### src/rtl/debounce_multi.sv
// N-channel push-button debouncer: 2-FF synchroniser, stability counter, level and edge pulses.
// Define DEBOUNCE_LONG_PRESS_EN to add a per-channel long-press (HOLD) detector.
module debounce_multi #(
  parameter int N_CH       = 4,
  parameter int CNT_W      = 16,
  parameter int STABLE_CNT = 50000,
  parameter int LONG_W     = 24,
  parameter int LONG_CNT   = 5000000
) (
  input  logic            clk,
  input  logic            rst_n,
  input  logic [N_CH-1:0] pb,
  output logic [N_CH-1:0] pb_db,
  output logic [N_CH-1:0] pb_rise,
  output logic [N_CH-1:0] pb_fall,
  output logic [N_CH-1:0] hold
);

  localparam logic [CNT_W-1:0] STABLE_LAST = CNT_W'(STABLE_CNT - 1);

  // Elaboration-time sanity check of the counter ranges.
  if (N_CH < 1 || STABLE_CNT < 1 || STABLE_CNT > (2 ** CNT_W) - 1 ||
      LONG_CNT < 1 || LONG_CNT > (2 ** LONG_W) - 1) begin : g_bad_params
    $error("debounce_multi: parameter out of range");
  end

  logic [N_CH-1:0] sync1;
  logic [N_CH-1:0] sync2;

  always_ff @(posedge clk or negedge rst_n) begin
    if (!rst_n) begin
      sync1 <= '0;
      sync2 <= '0;
    end else begin
      sync1 <= pb;
      sync2 <= sync1;
    end
  end

  for (genvar ch = 0; ch < N_CH; ch++) begin : g_ch
    logic [CNT_W-1:0] cnt;
    logic             db_q;
    logic             rise_q;
    logic             fall_q;
    logic             accept;

    assign accept = (sync2[ch] != db_q) && (cnt == STABLE_LAST);

    // Any cycle where the synchronised input matches the current level restarts the count.
    always_ff @(posedge clk or negedge rst_n) begin
      if (!rst_n) begin
        cnt    <= '0;
        db_q   <= 1'b0;
        rise_q <= 1'b0;
        fall_q <= 1'b0;
      end else begin
        rise_q <= 1'b0;
        fall_q <= 1'b0;
        if (sync2[ch] == db_q) begin
          cnt <= '0;
        end else if (accept) begin
          cnt    <= '0;
          db_q   <= sync2[ch];
          rise_q <= sync2[ch];
          fall_q <= ~sync2[ch];
        end else begin
          cnt <= cnt + 1'b1;
        end
      end
    end

    assign pb_db[ch]   = db_q;
    assign pb_rise[ch] = rise_q;
    assign pb_fall[ch] = fall_q;

`ifdef DEBOUNCE_LONG_PRESS_EN
    localparam logic [LONG_W-1:0] LONG_LAST = LONG_W'(LONG_CNT - 1);
    logic [LONG_W-1:0] hcnt;
    logic              hold_q;

    // Counter saturates at LONG_LAST; HOLD asserts LONG_CNT cycles after the level rose.
    always_ff @(posedge clk or negedge rst_n) begin
      if (!rst_n) begin
        hcnt   <= '0;
        hold_q <= 1'b0;
      end else if (accept && !sync2[ch]) begin
        hcnt   <= '0;
        hold_q <= 1'b0;
      end else if (!db_q || accept) begin
        hcnt <= '0;
      end else if (hcnt == LONG_LAST) begin
        hold_q <= 1'b1;
      end else begin
        hcnt <= hcnt + 1'b1;
      end
    end

    assign hold[ch] = hold_q;
`endif
  end

`ifndef DEBOUNCE_LONG_PRESS_EN
  assign hold = '0;
`endif

endmodule

### config.mk
export PLATFORM = asap7
export DESIGN_NAME = debounce_multi
export DESIGN_NICKNAME = d
export VERILOG_FILES = /design/src/rtl/debounce_multi.sv
export SDC_FILE = /design/constraint.sdc
export NUM_CORES = 1
export LEC_CHECK = 0
export CAP_MARGIN = 20
export CORE_MARGIN = 2.5
export CORE_UTILIZATION = 53
export CORNER = TC
export DETAILED_ROUTE_END_ITERATION = 10
export DONT_BUFFER_PORTS = 1
export PLACE_DENSITY = 0.73
export SYNTH_ARGS = -nofsm -noshare
export SYNTH_HDL_FRONTEND = slang
export SYNTH_SLANG_ARGS = --single-unit
### constraint.sdc
# times in ps, capacitances in fF
create_clock -name clk -period 256 [get_ports clk]
set_input_delay 25.6 -clock clk [delete_from_list [all_inputs] [get_ports clk]]
set_output_delay 25.6 -clock clk [all_outputs]
set_load 1 [all_outputs]
* After elaboration in Yosys (flattened, before gate mapping)
Index checks and enable logic that the tools add are counted.
** Cells by class
- $add $sub $neg :: 4
- Eq/ne operators :: 12
- Bitwise gates (word level) :: 8
- Multiplexer cells :: 24
- Reductions and logical operators :: 8
** Operator list (number)
- two-way mux 16 bit :: 8
- adder 16 x 1 -> 16 bit (second input constant) :: 4
- == test 16 bit (second input constant) :: 4
- two-way mux 1 bit :: 16
- NOT 1 bit :: 8
- AND reduction 2 bit :: 4
- == test 1 bit :: 4
- logical AND 1 bit :: 4
- != test 1 bit :: 4
** Storage, ports and cells
- Register bits after elaboration :: 84
- Output and inout port bits :: 16
- Logic and storage cells :: 74

* Logic depth before layout (Yosys ltp)
Gate-level depths: netlist (run 1).
- Word-level depth :: 4
- Mapped depth :: 6
- Mapped depth without buffers :: 4

* Worst setup path before layout (run 1)
No wires, ideal clock.
- Path type :: register to register
- From :: register g_ch[1].cnt[0]
- To :: register g_ch[1].cnt[15]
- Stages on the path, launching flop included :: 6
- Required time :: 248.3 ps
- Setup time :: 7.7 ps
- Path buffers :: 1
- Arrival time :: 274.1 ps
- Slack :: -25.8 ps
- Path through :: DFFASRHQNx1 > OR5x1 > BUFx6f > OR4x2 > OR5x1 > AND3x2
** Between the ends
- Longest elaborated chain between the ends :: 4
- Elaborated cells between the ends (all ways) :: 5
- Classes of those cells :: add/sub: 1; eq/ne: 1; mux: 2; reduce/logical: 1
** RTL lines
- start: declaration :: RTL line 41 : logic [CNT_W-1:0] cnt;
- start signal: assignment :: RTL line 67 : cnt <= cnt + 1'b1;
- branches (longest 2 deep; another with adder 16 x 1 -> 16 bit)
- two-way mux 16 bit (*) :: RTL line 61 : end else if (accept) begin
- two-way mux 16 bit (*) :: RTL line 59 : if (sync2[ch] == db_q) begin
Mark *: on every way between the ends.
A chain may end at the register's enable or synchronous reset.

* Worst setup path in the final report (run 1)
- From :: register g_ch[1].cnt[0]
- To :: register g_ch[1].cnt[14]
Same word-level chain as after synthesis.

==> impl_metrics.ini, run 1 <==
[yosys]
avgSynthCellArea_um2 = 0.154
synth_ff_type = DFFASRHQNx1
syn-cell-area_um2 = 60.4
synthArstFlopShare = 1.00
yosysUniqueCellTypes = 30
synth_top_area_share = 0.527
ys_seq_area_frac = 0.527
syn_inst = 393
ys_warn_count = 1
yosys.area.top_type = DFFASRHQNx1
ys_ff_latch = 84
synthTopCellsByArea = DFFASRHQNx1, AND3x1, OR4x1

[worst_setup_path]
cp-end-kind = flop
critical_path.slowest_cell = DFFASRHQNx1
cp.buffers_inverters = 0
crit_required_ps = 326
start_kind = flop
critPathKind = flop to flop
crit_path_start = g_ch[1].cnt[0]
worstPathCellList = OR5x1, OR4x2, OR4x2, AND3x2
crit_fanout = 6
r2r_start = g_ch[1].cnt[0]
cp_top_family = simple AND/OR/NAND/NOR gates
worstPathArrival_ps = 330
cpMostUsedCell = OR4x2
slowest_delay_ps = 74

[finish]
antennaDiodeCount = 0
seq_area_um2 = 31.8
stdcell_count = 636
fill_cells = 548
area_growth_pct = 23.6
most-common-layout-cells = DFFASRHQNx1, TIEHIx1, BUFx3
fin_nets = 561
multi_input_area_um2 = 24.8
layout-drive-gt1-share = 0.307

[global_routing]
overflow = 0
grt.total_usage = 0.0521
grt_first_pass_wirelength_mm = 1.74
grt_max_degree = 85
grt_pass1_vias = 3785

[floorplanning]
initial_utilization = 0.556
die_area_um2 = 246
core_um2 = 109
ioPinCount = 22
row_count = 38
die_h_um = 15.7
fp.dieW_um = 15.7

[power]
ir_drop_mv = 3.38
power.total_mw = 0.497
power.density_nw_per_um2 = 6650
power_leakage_nw = 55.7

[place]
dp.final_hpwl_um = 727
dp_slack_ps = -5.54
dp.cells = 578
gp_congestion = 0.507
port_buffers = 0

[timing]
fmax_mhz = 3850
hold_viol = 2
fin_skew_ps = 7.65
finalMaxSlewViolations = 0
period_share = 1.01
setup_violations = 5
slew_headroom = 0.438
worst_slew_pin_slew_ps = 180
min_period_ps = 260
hold_ws_ps = -0.368
grt_setup_unrepaired = true
timing.final.ws_setup_ps = -3.79

[run]
maxCapViolations = 0

[detailed_routing]
ant_nets = 0
vias = 4122
wl_m3_um = 537
routedWlPerCell_um = 1.63
drc = 0
m4_wirelength_um = 106
first_iter_violations = 89
drt_pass1_iterations = 4
vias_per_cell = 6.48
wirelength_mm = 1.04
wl_m2_um = 370

[clock_network]
path_clk_slew_ps = 48
clock_latency_ps = 70
clockBufferDepth = 2
htree_levels = 3
cts_tree = built
ctsRootBufferMaster = BUFx2
cts_inserted_buffers = 9
numClockSinks = 84

[run_status]
violations = hold timing, setup timing
status = finished, violations left

[hold_path]
hp-class = primary input to asynchronous set/reset pin
per-stage QoR:
stage	utilization	instance area [µm²]	TNS [ps]	hold WS [ps]
floorplan	-	64.3	-83.0	4.44
global placement	0.633	68.7	-3.93	7.11
detailed placement	0.633	68.7	-27.5	7.06
CTS	0.674	73.2	-10.4	11.2
global route	0.688	74.7	-46.7	3.77
finish	0.688	74.7	-9.29	-0.368
path summary, 6_finish.rpt:
path / end / slack [ps] / depth (start not counted)
hold reg to reg: sync2[0] / 38 / 1
setup / recovery: g_ch[1].cnt[14] / -4 / 4
max in group asynchronous: g_ch[3].cnt[13] / 184 / 4
hold / removal: g_ch[0].cnt[3] / -0.4 / 4
setup reg to reg: g_ch[1].cnt[14] / -4 / 4
min in group clk: sync1[3] / 16 / 5
per-layer routing:
layer  up-vias  part of all wire  global-route usage
M7           -                 0                   0
M1        1578                 -                   -
M3         219              0.52               0.105
M4          23              0.10              0.0216
M2        2302              0.36               0.114
M6           0                 0                   0
M5           0             0.019              0.0131
final cells by class:
| cell class | count | share of cell area |
|---|---|---|
| flip-flops and latches | 84 | 0.426 |
| multi-input cells | 236 | 0.333 |
| repair buffers | 93 | 0.110 |
| tie cells | 88 | 0.0516 |
| well taps | 76 | 0.0297 |
| inverters | 43 | 0.0252 |
| clock inverters | 7 | 0.0154 |
| clock buffers | 9 | 0.00879 |
tightest hold or removal path, cell delays in order:
cell,delay [ps]
BUFx2,13
BUFx2,16
BUFx8,20
BUFx8,37
sequential cells by signal, indices dropped and copies added, names as in the netlist:
signal,cells
sync1,4
g_ch.fall_q,4
g_ch.db_q,4
g_ch.cnt,64
g_ch.rise_q,4
sync2,4
power by group:
part	internal [mW]	total (mW)	switching, mW
registers	0.230	0.234	0.00400
clock network	0.0533	0.205	0.152
logic	0.0249	0.0582	0.0332
total	0.308	0.497	0.189
synthesized netlist by cell type, drive strengths merged (2+ instances only):
library cell  instances
BUF                  28
OR4                  30
NOR3                  5
OR3                  27
NOR2                  3
INV                  43
OA21                 10
OA211                 5
XNOR2                 3
OAI21                21
DFFASRHQN            84
OR5                  10
NAND2                25
XOR2                 12
OR2                   8
AND4                  4
AND2                 15
AOI21                 2
AND3                 48
AO21                  3
OA31                  2
cells by family (layout without fill, tap and decap cells):
logic type	count (synthesis)	in the layout	share of synthesized area
and+or+nand+nor	177	177	0.278
DFF	84	84	0.527
buffers and inverters	71	152	0.0666
AOI/OAI and AO/OA	44	44	0.0864
xor gates and xnor gates	15	15	0.0398
other	2	88	0.00145
repair_timing:
| item | in CTS | in global routing |
|---|---|---|
| pin swaps | 7 | 12 |
| endpoints found under the setup margin | 16 | 23 |
| setup buffers | 5 | 13 |
| endpoints found under the hold margin | 88 | 0 |
| hold buffers | 24 | 0 |
| cloned | 0 | 0 |
Note: power is estimated with default switching activity, not from simulation.
==> run 2: changes to the inputs <==
PLACE_DENSITY = 0.71   (was 0.73)
clock period = 310 ps   (was 256 ps; I/O delays follow)
==> run 2 against run 1 <==
  * Hold slack gained 9.8 ps
  * Die area did not move
  * First-iteration DRC count fell by 27%
  * The flow now finishes without violations
  * Routed wire length shrank 7.1%
  * Critical path depth did not move
  * Global-route usage shrank 0.37 points
  * Largest cell class unchanged
  * Cell count fell by 9.7%
  * Count of clock-buffer cells in the layout up 5
  * Maximum frequency is 10% lower
==> impl_metrics.ini, run 2 (synthesis gave the netlist of run 1 again) <==
[clock_network]
ctsRootBufferMaster = BUFx2
path_clk_slew_ps = 39
clockBufferDepth = 2
numClockSinks = 84
cts_tree = built
postCtsSetupRepairBufs = 0
htree_levels = 3
cts_inserted_buffers = 9
clock_latency_ps = 66
cts_hold_buf = 19

[worst_setup_path]
worstPathArrival_ps = 339
cp_top_family = simple AND/OR/NAND/NOR gates
start_kind = flop
crit_path_start = g_ch[3].cnt[2]
rr_worst_depth = 4
worstPathCellList = OR5x1, OR4x1, XOR2x2, AND2x2
critPathKind = flop to flop
critical_path.slowest_cell = DFFASRHQNx1
slowest_delay_ps = 80
cp.buffers_inverters = 0
crit_required_ps = 360
r2r_start = g_ch[3].cnt[2]
crit_cells = 4
crit_fanout = 7
cp-end-kind = flop

[finish]
antennaDiodeCount = 0
largest_reg_flops = 64
stdcell_count = 574
area_growth_pct = 13.5
top_register = g_ch.cnt
multi_input_area_um2 = 24.4
fill_cells = 545
fin_nets = 499
layout-drive-gt1-share = 0.217
most-common-layout-cells = DFFASRHQNx1, TIEHIx1, AND3x1
seq_area_um2 = 31.8

[place]
dp.cells = 538
dp.final_hpwl_um = 680
dp_slack_ps = 29.3
gp_congestion = 0.498
port_buffers = 0

[timing]
hold_viol = 0
fin_skew_ps = 6.69
timing.final.ws_setup_ps = 21.1
worst_slew_pin_slew_ps = 141
hold_ws_ps = 9.39
fmax_mhz = 3460
slew_headroom = 0.558
min_period_ps = 289
setup_violations = 0
finalMaxSlewViolations = 0
setup_tns_ps = 0
period_share = 0.932
grt_setup_unrepaired = false

[hold_path]
holdPathStages = 4
hold_start = pb[0]
hp-class = primary input to flop

[global_routing]
overflow = 0
grt_first_pass_wirelength_mm = 1.60
grt_max_degree = 85
grt.total_usage = 0.0483
grt_pass1_vias = 3519

[detailed_routing]
ant_nets = 0
routedWlPerCell_um = 1.67
drt_pass1_iterations = 4
first_iter_violations = 65
wirelength_um = 961
vias = 3821
drc = 0
vias_per_cell = 6.66

[floorplanning]
row_count = 38
ioPinCount = 22
core_um2 = 109
initial_utilization = 0.556
die_area_um2 = 246
die_h_um = 15.7
fp.dieW_um = 15.7

[power]
power.density_nw_per_um2 = 6240
ir_drop_mv = 2.46
power_leakage_nw = 43.4

[run_status]
status = finished clean

[run]
maxCapViolations = 0
==> run 2: tightest hold or removal path, stage by stage <==
cell and delay [ps]:
BUFx2 15, BUFx2 17, BUFx2 17, BUFx2 17
==> run 2: cell type report <==
| type | count | area share |
|---|---|---|
| flip-flops and latches | 84 | 0.464 |
| multi-input cells | 236 | 0.356 |
| tie cells | 88 | 0.0561 |
| repair buffers | 31 | 0.0383 |
| well taps | 76 | 0.0323 |
| inverters | 43 | 0.0274 |
| clock buffers | 14 | 0.0228 |
| clock inverters | 2 | 0.00234 |
==> run 2: power by group <==
| group | total [mW] | internal, mW | switching [mW] |
|---|---|---|---|
| sequential | 0.195 | 0.190 | 0.00521 |
| combinational | 0.0389 | 0.0149 | 0.0240 |
| clock | 0.194 | 0.0884 | 0.106 |
==> run 2: path summary, 6_finish.rpt <==
check | to | slack [ps]
setup / recovery | g_ch[3].cnt[11] | 21
hold / removal | sync1[0] | 9
max in group asynchronous | g_ch[1].cnt[1] | 237
hold reg to reg | sync2[0] | 40
min in group asynchronous | g_ch[0].cnt[13] | 15
setup reg to reg | g_ch[3].cnt[11] | 21
==> run 2: metal layers <==
metal  vias to the layer above  global-route usage  wire [µm]
M2                        2159               0.108        369
M3                         186              0.0966        484
M7                           -                   0          0
M5                           0              0.0147         20
M4                          21              0.0164         87
M6                           0                   0          0
M1                        1455                   -          -
==> run 2: per-stage QoR <==
stage / area (µm²) / power, mW / utilization
after floorplan: 64.2 / 0.226 / -
after global placement: 65.2 / 0.229 / 0.600
after detailed placement: 65.2 / 0.230 / 0.600
after CTS: 68.5 / 0.430 / 0.631
after global routing: 68.6 / 0.444 / 0.631
final: 68.6 / 0.428 / 0.631
